===== src/rtl/serial_add_ctrl_pkg.sv =====
// serial_add_defs: shared definitions for the bit-serial adder controller.
//   - state_t : FSM state encodings (IDLE, RUN, FIN)
//   - DEF_WIDTH / DEF_CNT_W : default operand width and bit-counter width
package serial_add_defs;

   localparam int unsigned DEF_WIDTH = 8;
   localparam int unsigned DEF_CNT_W = 5;

   typedef enum logic [1:0] {
      IDLE = 2'd0,
      RUN  = 2'd1,
      FIN  = 2'd2
   } state_t;

endpackage


===== src/rtl/full_adder.sv =====
// full_adder: single-bit full adder shared by the serial datapath.
//   X, Y : operand bits
//   Z    : carry in
//   S    : sum bit
//   C    : carry out
module full_adder (
   input  logic X,
   input  logic Y,
   input  logic Z,
   output logic S,
   output logic C
);

   assign S = X ^ Y ^ Z;
   assign C = (X & Y) | (Z & (X ^ Y));

endmodule


===== src/rtl/serial_add_ctrl.sv =====
// serial_add_ctrl: bit-serial adder controller. One full_adder is reused
// over WIDTH cycles; the FSM sequences operand shifting, the carry FF, the
// bit counter and a START/BUSY/DONE handshake.
//
// Optional feature macro: SERIAL_ADD_SUB_EN (adds SUB input for A-B).
//
// Ports:
//   CLK   : clock, rising edge
//   RST_N : asynchronous active-low reset
//   START : request, accepted in IDLE or FIN
//   A, B  : operands, captured on accept
//   CIN   : carry-in, captured on accept
//   SUB   : (SERIAL_ADD_SUB_EN only) subtract select, captured on accept
//   BUSY  : high while in RUN
//   DONE  : one-cycle pulse in FIN, result valid
//   SUM   : result, held until next accept
//   COUT  : carry out of MSB (no-borrow when subtracting)
//   OVF   : two's-complement overflow
module serial_add_ctrl
   import serial_add_defs::*;
#(
   parameter int unsigned WIDTH = DEF_WIDTH,
   parameter int unsigned CNT_W = DEF_CNT_W
) (
   input  logic             CLK,
   input  logic             RST_N,
   input  logic             START,
   input  logic [WIDTH-1:0] A,
   input  logic [WIDTH-1:0] B,
`ifdef SERIAL_ADD_SUB_EN
   input  logic             SUB,
`endif
   input  logic             CIN,
   output logic             BUSY,
   output logic             DONE,
   output logic [WIDTH-1:0] SUM,
   output logic             COUT,
   output logic             OVF
);

   state_t             state_q, state_d;
   logic [WIDTH-1:0]   a_q, b_q, sum_q;
   logic [CNT_W-1:0]   cnt_q;
   logic               carry_q, cout_q, ovf_q;
   logic               accept, last, sub_sel;
   logic               fa_s, fa_c;

`ifdef SERIAL_ADD_SUB_EN
   assign sub_sel = SUB;
`else
   assign sub_sel = 1'b0;
`endif

   assign last = (cnt_q == CNT_W'(WIDTH - 1));

   full_adder u_fa (
      .X (a_q[0]),
      .Y (b_q[0]),
      .Z (carry_q),
      .S (fa_s),
      .C (fa_c)
   );

   always_comb begin
      state_d = state_q;
      accept  = 1'b0;
      BUSY    = 1'b0;
      DONE    = 1'b0;
      case (state_q)
         IDLE: begin
            if (START) begin
               accept  = 1'b1;
               state_d = RUN;
            end
         end
         RUN: begin
            BUSY = 1'b1;
            if (last) state_d = FIN;
         end
         FIN: begin
            DONE    = 1'b1;
            state_d = IDLE;
            // back-to-back accept: same load action as from IDLE
            if (START) begin
               accept  = 1'b1;
               state_d = RUN;
            end
         end
         default: state_d = IDLE;
      endcase
   end

   always_ff @(posedge CLK or negedge RST_N) begin
      if (!RST_N) begin
         state_q <= IDLE;
         a_q     <= '0;
         b_q     <= '0;
         sum_q   <= '0;
         cnt_q   <= '0;
         carry_q <= 1'b0;
         cout_q  <= 1'b0;
         ovf_q   <= 1'b0;
      end else begin
         state_q <= state_d;
         if (accept) begin
            a_q     <= A;
            // subtraction is A + ~B + 1; CIN is ignored in that mode
            b_q     <= sub_sel ? ~B : B;
            carry_q <= sub_sel ? 1'b1 : CIN;
            cnt_q   <= '0;
            sum_q   <= '0;
         end else if (state_q == RUN) begin
            sum_q   <= {fa_s, sum_q[WIDTH-1:1]};
            carry_q <= fa_c;
            a_q     <= a_q >> 1;
            b_q     <= b_q >> 1;
            cnt_q   <= cnt_q + CNT_W'(1);
            if (last) begin
               // carry_q here is the carry into the MSB
               ovf_q  <= carry_q ^ fa_c;
               cout_q <= fa_c;
            end
         end
      end
   end

   assign SUM  = sum_q;
   assign COUT = cout_q;
   assign OVF  = ovf_q;

endmodule

===== config.mk =====
export PLATFORM = ihp-sg13g2
export DESIGN_NAME = serial_add_ctrl
export DESIGN_NICKNAME = d
export VERILOG_FILES = /design/src/rtl/serial_add_ctrl_pkg.sv /design/src/rtl/full_adder.sv /design/src/rtl/serial_add_ctrl.sv
export SDC_FILE = /design/constraint.sdc
export NUM_CORES = 1
export LEC_CHECK = 0
export ABC_AREA = 1
export BUFFER_PORTS_ARGS = -buffer_cell sg13g2_buf_4
export CAP_MARGIN = 20
export CELL_PAD_IN_SITES_DETAIL_PLACEMENT = 1
export CELL_PAD_IN_SITES_GLOBAL_PLACEMENT = 1
export CORE_MARGIN = 24
export CORE_UTILIZATION = 40
export CTS_BUF_LIST = sg13g2_buf_16
export DETAILED_ROUTE_END_ITERATION = 8
export PLACE_DENSITY_LB_ADDON = 0.1
export SYNTH_ARGS = -nofsm -noshare
export SYNTH_HDL_FRONTEND = slang
export SYNTH_HIERARCHICAL = 1
export SYNTH_SLANG_ARGS = --single-unit

===== constraint.sdc =====
create_clock -name CLK -period 1.3 [get_ports CLK]
set_input_delay 0.325 -clock CLK [delete_from_list [all_inputs] [get_ports CLK]]
set_output_delay 0.325 -clock CLK [all_outputs]
set_load 0.02 [all_outputs]

==> tab_implementation.tex, run 1 <==
\begin{tabular}{lr}
\hline
Metric & Value \\
\hline
\multicolumn{2}{l}{\textbf{Outcome}} \\
\quad Outcome & complete, no violations \\
\multicolumn{2}{l}{\textbf{Clocking}} \\
\quad TritonCTS clock tree & built \\
\quad Clock-pin slew reported for the worst setup and hold paths after clock tree synthesis & 0.02 ns \\
\quad Clock latency at the later pin of the worst-skew pair & 0.16 ns \\
\quad Clk root buf & buf\_16 \\
\quad Setup Buffers After CTS & 0 \\
\quad Total clock buffers created by CTS & 9 \\
\quad Clk buf depth & 2 \\
\quad Total of hold buffers inserted after clock tree synthesis & 0 \\
\quad Resized Gates After CTS & 0 \\
\quad Sink count of the clock tree & 34 \\
\quad Number of H-tree branching levels & 3 \\
\multicolumn{2}{l}{\textbf{Synthesis}} \\
\quad Share of Yosys cell area claimed by the top area cell type & 57.7\% \\
\quad Biggest area contributors in the synthesized netlist & dfrbpq\_1 58\%, nand2\_1 8.5\%, o21ai\_1 7.9\% \\
\quad Gate Count Post-Synth & 177 \\
\quad Mean instance size in the synthesized netlist & 16.3 um\^{}2 \\
\quad Cell variety after synth & 18 \\
\quad Sequential-to-total area share from yosys stat & 57.7\% \\
\quad Area leader, netlist & dfrbpq\_1 \\
\quad Number of register bits inferred by synthesis & 34 \\
\quad Syn. warnings & 4 \\
\quad Post-synth design cell area & 2890 um\^{}2 \\
\quad Post-Synthesis Net Count & 197 \\
\multicolumn{2}{l}{\textbf{Drt}} \\
\quad Post-route antenna net violation count & 0 \\
\quad Drt pass-1 iters & 4 \\
\quad DRC & 0 \\
\quad Initial drt markers & 35 \\
\quad Routed length on Metal2 & 3.12 mm \\
\quad Routed Wire Length & 5.79 mm \\
\quad DR WL/cell & 25.0 um \\
\quad Total number of vias & 1,325 \\
\quad Wire length on Metal3 & 2.65 mm \\
\quad Ratio of routed vias to standard cells & 5.71 \\
\quad Routed wire length on Metal4 & 24 um \\
\multicolumn{2}{l}{\textbf{Worst setup path}} \\
\quad Highest cell delay on the worst timing path & 0.21 ns \\
\quad End of the worst register-to-register path & b\_q[5] \\
\quad Critical Path AT & 0.72 ns \\
\quad Register-to-register setup slack & 0.34 ns \\
\quad Cell-by-cell listing of the critical path & inv\_2, nor2\_2, buf\_4 \\
\quad Crit. End Element & output pin \\
\quad Max stage delay cell, worst path & dfrbpq\_1 \\
\quad Worst setup path start & state\_q[0] \\
\quad End of the critical path & BUSY \\
\quad Reg2reg start & state\_q[0] \\
\quad Class of the most critical setup path & reg2out \\
\quad Worst r2r path cells & 6 \\
\quad Critical path fanouts, max & 7 \\
\quad Path length in cells of the critical path & 3 \\
\quad Startpoint type of the worst setup path & flop \\
\quad Worst Path Buf+Inv & 2 \\
\quad Required time of the critical path & 0.98 ns \\
\quad Crit-path leading delay family & buffers and inverters \\
\multicolumn{2}{l}{\textbf{GRT}} \\
\quad Initial antenna violation count & 0 \\
\quad Overall Global Routing Usage & 4.96\% \\
\quad Gr ovfl total & 0 \\
\quad Largest net degree at the start of global routing & 9 \\
\quad Via count of the first global-routing pass & 1,516 \\
\quad First-pass GRT wire length & 9.59 mm \\
\multicolumn{2}{l}{\textbf{Final layout}} \\
\quad Relative area change from synthesis to final layout & 31.2\% \\
\quad Proportion of layout cells with a drive suffix above 1 & 22.8\% \\
\quad Summed area of non-filler cells in the final layout & 3790 um\^{}2 \\
\quad Total Nets Final & 248 \\
\quad Commonest non-fill, non-tap cells in the layout & 34 x dfrbpq\_1, 34 x nand2\_1, 31 x buf\_4, 25 x o21ai\_1, 22 x inv\_1 \\
\quad Ant diodes & 0 \\
\quad Layout fillers & 454 \\
\quad Core occupancy in the finished layout & 56.2\% \\
\multicolumn{2}{l}{\textbf{STA}} \\
\quad Slew at the pin with the worst max-slew slack & 0.235 ns \\
\quad Count of pins over their slew limit & 0 \\
\quad Final period utilization & 80.3\% \\
\quad Hold Worst Slack & 0.285 ns \\
\quad Endpoints failing setup & 0 \\
\quad Minimum period implied by the final worst setup slack & 1.04 ns \\
\quad Max-slew headroom & 90.6\% \\
\quad Final total negative setup slack & 0 ns \\
\quad Unrepaired setup endpoints after global routing & false \\
\quad Top achievable clock speed & 959 MHz \\
\quad Final number of hold-violating endpoints & 0 \\
\quad Final worst clock skew & 0.00293 ns \\
\quad Max-fanout violation count & 0 \\
\multicolumn{2}{l}{\textbf{Power and ir drop}} \\
\quad Switching power as a share of total power & 26.9\% \\
\quad Cell-internal power & 3.63 mW \\
\quad Worst supply voltage drop on vdd & 8.96 mV \\
\quad Total leakage power & 190 nW \\
\quad Total power per unit cell area & 1310 nW/um\^{}2 \\
\quad Gate power share & 25.6\% \\
\quad Reported net switching power & 1.33 mW \\
\quad Share of power burned in registers & 46.3\% \\
\quad Fraction of power consumed by the clock network & 28.1\% \\
\multicolumn{2}{l}{\textbf{Floorplanning}} \\
\quad Die W & 133 um \\
\quad Standard-cell row count & 21 \\
\quad TAP cells & 0 \\
\quad Starting density of the core & 42.8\% \\
\quad Height of the chip & 133 um \\
\quad Count of boundary I/O pins & 32 \\
\quad Core outline area & 6740 um\^{}2 \\
\quad Die footprint & 17,700 um\^{}2 \\
\multicolumn{2}{l}{\textbf{Placement}} \\
\quad Cell Area, Placed & 3350 um\^{}2 \\
\quad Final estimated routing congestion in global placement & 0.494 \\
\quad Number of port buffers & 31 \\
\quad Post-detailed-placement half-perimeter wirelength & 4.39 mm \\
\multicolumn{2}{l}{\textbf{Min path}} \\
\quad Hold Path Class & reg2reg \\
\multicolumn{2}{l}{\textbf{Flow run}} \\
\quad Number of max-capacitance violations reported & 0 \\
\hline
\end{tabular}
synth_stat cells:
library cell / n
xnor2_1: 2
nor2_2: 2
nand3_1: 5
inv_4: 3
inv_1: 16
buf_2: 3
nor3_2: 1
dfrbpq_1: 34
nand2_2: 5
nor2b_1: 3
nor2_1: 19
a22oi_1: 2
a21oi_1: 14
nand2_1: 34
o21ai_1: 25
nor3_1: 4
inv_2: 2
buf_8: 3
final cells by class:
class	instances	area, um^2	share of cell area, %
Sequential cell	34	1670	43.9
Multi-Input combinational cell	116	991	26.1
Timing Repair Buffer	46	559	14.7
Clock buffer	9	408	10.8
Inverter	21	134	3.54
Clock inverter	6	32.7	0.862
worst reg2reg max path, stage by stage, from the launching register on:
cell      delay, ns
dfrbpq_1       0.21
inv_2          0.05
nand2_2        0.08
buf_1          0.13
buf_1          0.19
nor2_1         0.06
o21ai_1        0.10
cell families (layout without fill, tap and decap cells):
kind of cell	Yosys count	in the layout	synth area share, %
xor gates and xnor gates	2	2	1.01
and+or+nand+nor	73	73	20.3
DFF	34	34	57.7
buffers and inverters	27	82	8.04
AOI/OAI and AO/OA	41	41	13.0
sequential cells by signal, indices dropped and copies added (netlist names):
register  flops
SUM           8
a_q           8
b_q           8
cnt_q         5
state_q       2
COUT          1
OVF           1
carry_q       1
worst min path at each step:
stage | endpoint | cells after the start | from | slack (ns)
floorplan | a_q[6] | 2 | a_q[6] | 0.27
global placement | a_q[6] | 2 | a_q[6] | 0.27
detailed placement | a_q[2] | 2 | a_q[2] | 0.28
CTS | a_q[2] | 2 | a_q[2] | 0.29
global route | a_q[3] | 2 | a_q[3] | 0.31
finish | a_q[2] | 2 | a_q[2] | 0.28
through the flow:
| step | power, mW | setup WS [ns] | cells |
|---|---|---|---|
| 2_1_floorplan | 3.15 | 0.484 | 177 |
| 3_3_place_gp | 3.53 | 0.224 | 217 |
| 3_5_place_dp | 3.58 | 0.176 | 217 |
| 4_1_cts | 5.01 | 0.226 | 232 |
| 5_1_grt | 5.26 | 0.164 | 232 |
| 6_report | 4.96 | 0.257 | 232 |
power groups by stage:
stage,Combinational [mW],Sequential [mW],Clock [mW]
global placement,1.24,2.29,0
CTS,1.30,2.30,1.42
detailed placement,1.28,2.31,0
finish,1.27,2.30,1.39
global route,1.45,2.34,1.47
floorplan,0.827,2.32,0
routing by layer:
layer / share of wire, % / global-route usage (%) / up-vias
Metal1: - / - / 707
Metal2: 54 / 12.2 / 609
Metal3: 46 / 8.11 / 9
Metal4: 0.41 / 0 / 0
Metal5: 0 / 0 / -
(Power assumes the default switching activity.)
==> run 2: changes to the inputs <==
CORE_UTILIZATION = 39   (was 40)
clock period = 0.95 ns   (was 1.3 ns; I/O delays follow)
==> tab_implementation.tex, run 2 (synthesized netlist as in run 1, its figures left out) <==
\begin{tabular}{lr}
\hline
Metric & Value \\
\hline
\multicolumn{2}{l}{\textbf{Outcome}} \\
\quad Outcome & complete, no violations \\
\multicolumn{2}{l}{\textbf{Clocking}} \\
\quad TritonCTS clock tree & built \\
\quad Clock-pin slew reported for the worst setup and hold paths after clock tree synthesis & 0.02 ns \\
\quad Sink count of the clock tree & 34 \\
\quad Clk root buf & buf\_16 \\
\quad Total clock buffers created by CTS & 9 \\
\quad Number of H-tree branching levels & 3 \\
\quad Clock latency at the later pin of the worst-skew pair & 0.16 ns \\
\quad Clk buf depth & 2 \\
\quad Total of hold buffers inserted after clock tree synthesis & 0 \\
\multicolumn{2}{l}{\textbf{Floorplanning}} \\
\quad Die footprint & 18,000 um\^{}2 \\
\quad TAP cells & 0 \\
\quad Starting density of the core & 40.4\% \\
\quad Die W & 134 um \\
\quad Height of the chip & 134 um \\
\quad Core outline area & 7150 um\^{}2 \\
\quad Standard-cell row count & 22 \\
\quad Count of boundary I/O pins & 32 \\
\multicolumn{2}{l}{\textbf{STA}} \\
\quad Count of pins over their slew limit & 0 \\
\quad Final worst clock skew & 0.00596 ns \\
\quad Top achievable clock speed & 1160 MHz \\
\quad Hold Worst Slack & 0.257 ns \\
\quad Unrepaired setup endpoints after global routing & false \\
\quad Final number of hold-violating endpoints & 0 \\
\quad Setup WS post-layout & 0.0903 ns \\
\quad Max-fanout violation count & 0 \\
\quad Final period utilization & 90.5\% \\
\quad Endpoints failing setup & 0 \\
\quad Minimum period implied by the final worst setup slack & 0.860 ns \\
\quad Final total negative setup slack & 0 ns \\
\quad Slew at the pin with the worst max-slew slack & 0.218 ns \\
\quad Max-slew headroom & 91.3\% \\
\multicolumn{2}{l}{\textbf{Worst setup path}} \\
\quad Required time of the critical path & 0.71 ns \\
\quad Critical Path AT & 0.62 ns \\
\quad Reg2reg start & a\_q[0] \\
\quad Crit. End Element & output pin \\
\quad Worst r2r path cells & 6 \\
\quad End of the worst register-to-register path & OVF \\
\quad Critical path fanouts, max & 3 \\
\quad Register-to-register setup slack & 0.09 ns \\
\quad Worst setup path start & state\_q[0] \\
\quad Class of the most critical setup path & reg2out \\
\quad Startpoint type of the worst setup path & flop \\
\multicolumn{2}{l}{\textbf{Power and ir drop}} \\
\quad Total leakage power & 211 nW \\
\quad Total power per unit cell area & 1790 nW/um\^{}2 \\
\quad Pwr Total & 7.02 mW \\
\quad Reported net switching power & 1.87 mW \\
\quad Worst supply voltage drop on vdd & 8.08 mV \\
\quad Gate power share & 28.2\% \\
\quad Cell-internal power & 5.16 mW \\
\quad Share of power burned in registers & 44.8\% \\
\quad Switching power as a share of total power & 26.6\% \\
\quad Fraction of power consumed by the clock network & 27.0\% \\
\multicolumn{2}{l}{\textbf{GRT}} \\
\quad Global-route track usage on Metal2 & 13.1\% \\
\quad Most congested layer reported by global routing & Metal2 \\
\quad GR Layer Usage Metal4 & 0.0778\% \\
\quad Via count of the first global-routing pass & 1,507 \\
\quad Overall Global Routing Usage & 5.02\% \\
\quad Gr ovfl total & 0 \\
\quad Initial antenna violation count & 0 \\
\quad First-pass GRT wire length & 9.76 mm \\
\quad Largest net degree at the start of global routing & 9 \\
\quad Global routing usage on Metal3 & 7.52\% \\
\multicolumn{2}{l}{\textbf{Placement}} \\
\quad Post-detailed-placement half-perimeter wirelength & 4.66 mm \\
\quad Number of port buffers & 31 \\
\quad Minimum setup slack after placement & 0.0158 ns \\
\quad Placed Cells incl. Taps & 221 \\
\quad Cell Area, Placed & 3450 um\^{}2 \\
\quad Final estimated routing congestion in global placement & 0.492 \\
\multicolumn{2}{l}{\textbf{Drt}} \\
\quad Post-route antenna net violation count & 0 \\
\quad Initial drt markers & 55 \\
\quad Routed Wire Length & 6.05 mm \\
\quad Total number of vias & 1,322 \\
\quad DRC & 0 \\
\quad DR WL/cell & 25.4 um \\
\quad Drt pass-1 iters & 4 \\
\quad Ratio of routed vias to standard cells & 5.55 \\
\multicolumn{2}{l}{\textbf{Final layout}} \\
\quad Fin cells & 238 \\
\quad Summed area of non-filler cells in the final layout & 3930 um\^{}2 \\
\quad Total Nets Final & 254 \\
\quad Combined area of the multi-input logic cells & 991 um\^{}2 \\
\quad Ant diodes & 0 \\
\quad Layout fillers & 467 \\
\quad Relative area change from synthesis to final layout & 36.1\% \\
\quad Core occupancy in the finished layout & 55.0\% \\
\quad Commonest non-fill, non-tap cells in the layout & 34 x nand2\_1, 34 x buf\_4, 33 x dfrbpq\_1, 25 x o21ai\_1, 22 x inv\_1 \\
\quad Proportion of layout cells with a drive suffix above 1 & 27.7\% \\
\quad Footprint of the flip-flops and latches & 1670 um\^{}2 \\
\multicolumn{2}{l}{\textbf{Flow run}} \\
\quad Number of max-capacitance violations reported & 0 \\
\multicolumn{2}{l}{\textbf{Min path}} \\
\quad Hold Path Class & in2reg \\
\quad Hold path start & A[7] \\
\quad Worst hold path cell count & 3 \\
\quad Hold Path Sink & a\_q[7] \\
\hline
\end{tabular}
-- run 2: critical path: stages (launching register included) --
cell,delay [ns]
dfrbpq_2,0.20
inv_2,0.04
nor2_2,0.09
buf_4,0.13
-- run 2: per-layer routing --
| metal | up-vias | part of all wire [%] | routed length, um |
|---|---|---|---|
| Metal1 | 715 | - | - |
| Metal5 | - | 0 | 0 |
| Metal4 | 0 | 1.3 | 78 |
| Metal2 | 595 | 56 | 3400 |
| Metal3 | 12 | 42 | 2570 |
-- run 2: worst max-delay path by stage --
stage / to / depth (start not counted)
after detailed placement: b_q[6] / 5
after floorplan: a_q[2] / 7
after global routing: a_q[6] / 7
final: BUSY / 3
after global placement: a_q[0] / 5
after CTS: BUSY / 3
-- run 2: final cells by class --
class | instances | share of cell area [%]
clock inverter | 6 | 0.831
timing repair buffer | 52 | 17.8
sequential | 34 | 42.4
inverter | 21 | 3.41
clock buffer | 9 | 10.4
multi-input combinational | 116 | 25.2
-- run 2: power by group through the flow --
stage / clock, mW / combinational [mW] / sequential, mW
floorplan: 0 / 1.13 / 3.18
global placement: 0 / 1.84 / 3.13
detailed placement: 0 / 1.91 / 3.15
CTS: 1.93 / 2.00 / 3.15
global route: 2.00 / 2.21 / 3.21
finish: 1.90 / 1.98 / 3.15
-- run 2: repair_timing --
action,CTS,global route
setup buffers,2,0
pin swaps,1,1
gates resized for setup,0,3
setup endpoints to repair,2,12
==> run 3: changes to the inputs <==
CAP_MARGIN = not set   (was 20)
CORE_ASPECT_RATIO = 1.4   (was not set)
==> tab_implementation.tex, run 3 (synthesized netlist as in run 1, its figures left out) <==
\begin{tabular}{lr}
\hline
Metric & Value \\
\hline
\multicolumn{2}{l}{\textbf{Final layout}} \\
\quad Total Nets Final & 255 \\
\quad Combined area of the multi-input logic cells & 991 um\^{}2 \\
\quad Proportion of layout cells with a drive suffix above 1 & 27.6\% \\
\quad Ant diodes & 0 \\
\quad Relative area change from synthesis to final layout & 37.0\% \\
\quad Most common cell after layout, fill and taps aside & nand2\_1 \\
\quad Footprint of the flip-flops and latches & 1670 um\^{}2 \\
\quad Commonest non-fill, non-tap cells in the layout & 34 x nand2\_1, 33 x dfrbpq\_1, 32 x buf\_4, 25 x o21ai\_1, 22 x inv\_1 \\
\quad Layout fillers & 477 \\
\multicolumn{2}{l}{\textbf{Drt}} \\
\quad Initial drt markers & 46 \\
\quad Routed Wire Length & 6.03 mm \\
\quad DRC & 0 \\
\quad Post-route antenna net violation count & 0 \\
\quad Drt pass-1 iters & 4 \\
\quad Total number of vias & 1,325 \\
\quad DR WL/cell & 25.2 um \\
\quad Ratio of routed vias to standard cells & 5.54 \\
\multicolumn{2}{l}{\textbf{Power and ir drop}} \\
\quad Reported net switching power & 1.87 mW \\
\quad Total leakage power & 206 nW \\
\quad Pwr Total & 7.06 mW \\
\quad Worst supply voltage drop on vdd & 15.1 mV \\
\quad Cell-internal power & 5.19 mW \\
\quad Fraction of power consumed by the clock network & 27.0\% \\
\quad Share of power burned in registers & 44.6\% \\
\quad Total power per unit cell area & 1780 nW/um\^{}2 \\
\quad Switching power as a share of total power & 26.5\% \\
\quad Gate power share & 28.4\% \\
\multicolumn{2}{l}{\textbf{Floorplanning}} \\
\quad Die W & 121 um \\
\quad Standard-cell row count & 26 \\
\quad Core outline area & 7120 um\^{}2 \\
\quad Die footprint & 18,100 um\^{}2 \\
\quad Count of boundary I/O pins & 32 \\
\quad TAP cells & 0 \\
\quad Starting density of the core & 40.6\% \\
\quad Height of the chip & 150 um \\
\multicolumn{2}{l}{\textbf{STA}} \\
\quad Endpoints failing setup & 0 \\
\quad Unrepaired setup endpoints after global routing & false \\
\quad Final number of hold-violating endpoints & 0 \\
\quad Max-slew headroom & 90.5\% \\
\quad Count of pins over their slew limit & 0 \\
\quad Final period utilization & 93.1\% \\
\quad Top achievable clock speed & 1130 MHz \\
\quad Minimum period implied by the final worst setup slack & 0.885 ns \\
\quad Final total negative setup slack & 0 ns \\
\quad Max-fanout violation count & 0 \\
\quad Slew at the pin with the worst max-slew slack & 0.237 ns \\
\quad Final worst clock skew & 0.00122 ns \\
\multicolumn{2}{l}{\textbf{Min path}} \\
\quad Hold Path Sink & b\_q[7] \\
\quad Hold path start & B[7] \\
\quad Hold Path Class & in2reg \\
\quad Worst hold path cell count & 3 \\
\multicolumn{2}{l}{\textbf{Clocking}} \\
\quad Total clock buffers created by CTS & 9 \\
\quad Clock-pin slew reported for the worst setup and hold paths after clock tree synthesis & 0.02 ns \\
\quad Sink count of the clock tree & 34 \\
\quad Clk buf depth & 2 \\
\quad TritonCTS clock tree & built \\
\quad Total of hold buffers inserted after clock tree synthesis & 0 \\
\quad Clock latency at the later pin of the worst-skew pair & 0.16 ns \\
\quad Number of H-tree branching levels & 3 \\
\quad Clk root buf & buf\_16 \\
\multicolumn{2}{l}{\textbf{Outcome}} \\
\quad Outcome & complete, no violations \\
\multicolumn{2}{l}{\textbf{Worst setup path}} \\
\quad Worst Path Buf+Inv & 2 \\
\quad Class of the most critical setup path & reg2out \\
\quad Path length in cells of the critical path & 3 \\
\quad Max stage delay cell, worst path & dfrbpq\_2 \\
\quad Highest cell delay on the worst timing path & 0.19 ns \\
\quad Crit-path leading delay family & flip-flops \\
\quad Crit. End Element & output pin \\
\quad Required time of the critical path & 0.71 ns \\
\quad Critical path fanouts, max & 3 \\
\quad Worst r2r path cells & 7 \\
\quad Register-to-register setup slack & 0.10 ns \\
\quad Startpoint type of the worst setup path & flop \\
\quad Cell-by-cell listing of the critical path & inv\_2, nor2\_2, buf\_4 \\
\quad Critical Path AT & 0.65 ns \\
\quad End of the worst register-to-register path & b\_q[5] \\
\quad Reg2reg start & state\_q[0] \\
\multicolumn{2}{l}{\textbf{GRT}} \\
\quad Overall Global Routing Usage & 5.12\% \\
\quad Via count of the first global-routing pass & 1,463 \\
\quad Gr ovfl total & 0 \\
\quad First-pass GRT wire length & 9.85 mm \\
\quad Largest net degree at the start of global routing & 9 \\
\quad Initial antenna violation count & 0 \\
\multicolumn{2}{l}{\textbf{Placement}} \\
\quad Final estimated routing congestion in global placement & 0.481 \\
\quad Post-detailed-placement half-perimeter wirelength & 4.71 mm \\
\quad Number of port buffers & 31 \\
\multicolumn{2}{l}{\textbf{Flow run}} \\
\quad Number of max-capacitance violations reported & 0 \\
\hline
\end{tabular}
-- run 3: what timing repair did --
action,in CTS,in global routing
setup buffers,3,0
resized for setup,0,5
setup endpoints to repair,2,7
pin swaps,1,1
-- run 3: per-layer routing --
| layer | track usage, % | share of wire (%) | up-vias | routed length (um) |
|---|---|---|---|---|
| Metal5 | 0 | 0 | - | 0 |
| Metal3 | 7.42 | 43 | 6 | 2570 |
| Metal2 | 13.8 | 57 | 599 | 3440 |
| Metal1 | - | - | 720 | - |
| Metal4 | 0 | 0.27 | 0 | 16 |
-- run 3: worst max-delay path by stage --
stage | from | slack (ns) | to
final | state_q[0] | 0.07 | BUSY
after global routing | state_q[0] | 0.02 | BUSY
after CTS | state_q[0] | 0.03 | a_q[5]
after detailed placement | state_q[0] | 0.007 | a_q[5]
after global placement | state_q[0] | 0.05 | a_q[5]
after floorplan | state_q[1] | 0.21 | a_q[2]
-- run 3: worst min-delay path, cell delays in order --
cell and delay [ns]:
buf_4 0.06, nand2_1 0.04, o21ai_1 0.04
-- run 3: power groups by stage --
stage	logic, mW	clock network, mW	registers [mW]
2_1_floorplan	1.13	0	3.18
3_3_place_gp	1.88	0	3.14
3_5_place_dp	1.93	0	3.16
4_1_cts	1.99	1.93	3.15
5_1_grt	2.26	2.00	3.22
6_report	2.00	1.90	3.15
-- run 3: cell type report --
cell class / count / share of cell area (%)
multi-input combinational: 116 / 25.0
inverter: 21 / 3.39
sequential: 34 / 42.1
timing repair buffer: 53 / 18.3
clock inverter: 6 / 0.825
clock buffer: 9 / 10.3
-- run 3: through the flow --
stage	cells	area [um^2]	hold WS (ns)	setup slack, ns	utilization (%)
global placement	221	3470	0.278	0.0457	48.8
CTS	239	3940	0.237	0.0309	55.3
detailed placement	221	3470	0.289	0.00735	48.8
floorplan	177	2890	0.266	0.215	-
global route	239	3960	0.236	0.0164	55.6
finish	239	3960	0.249	0.0652	55.6
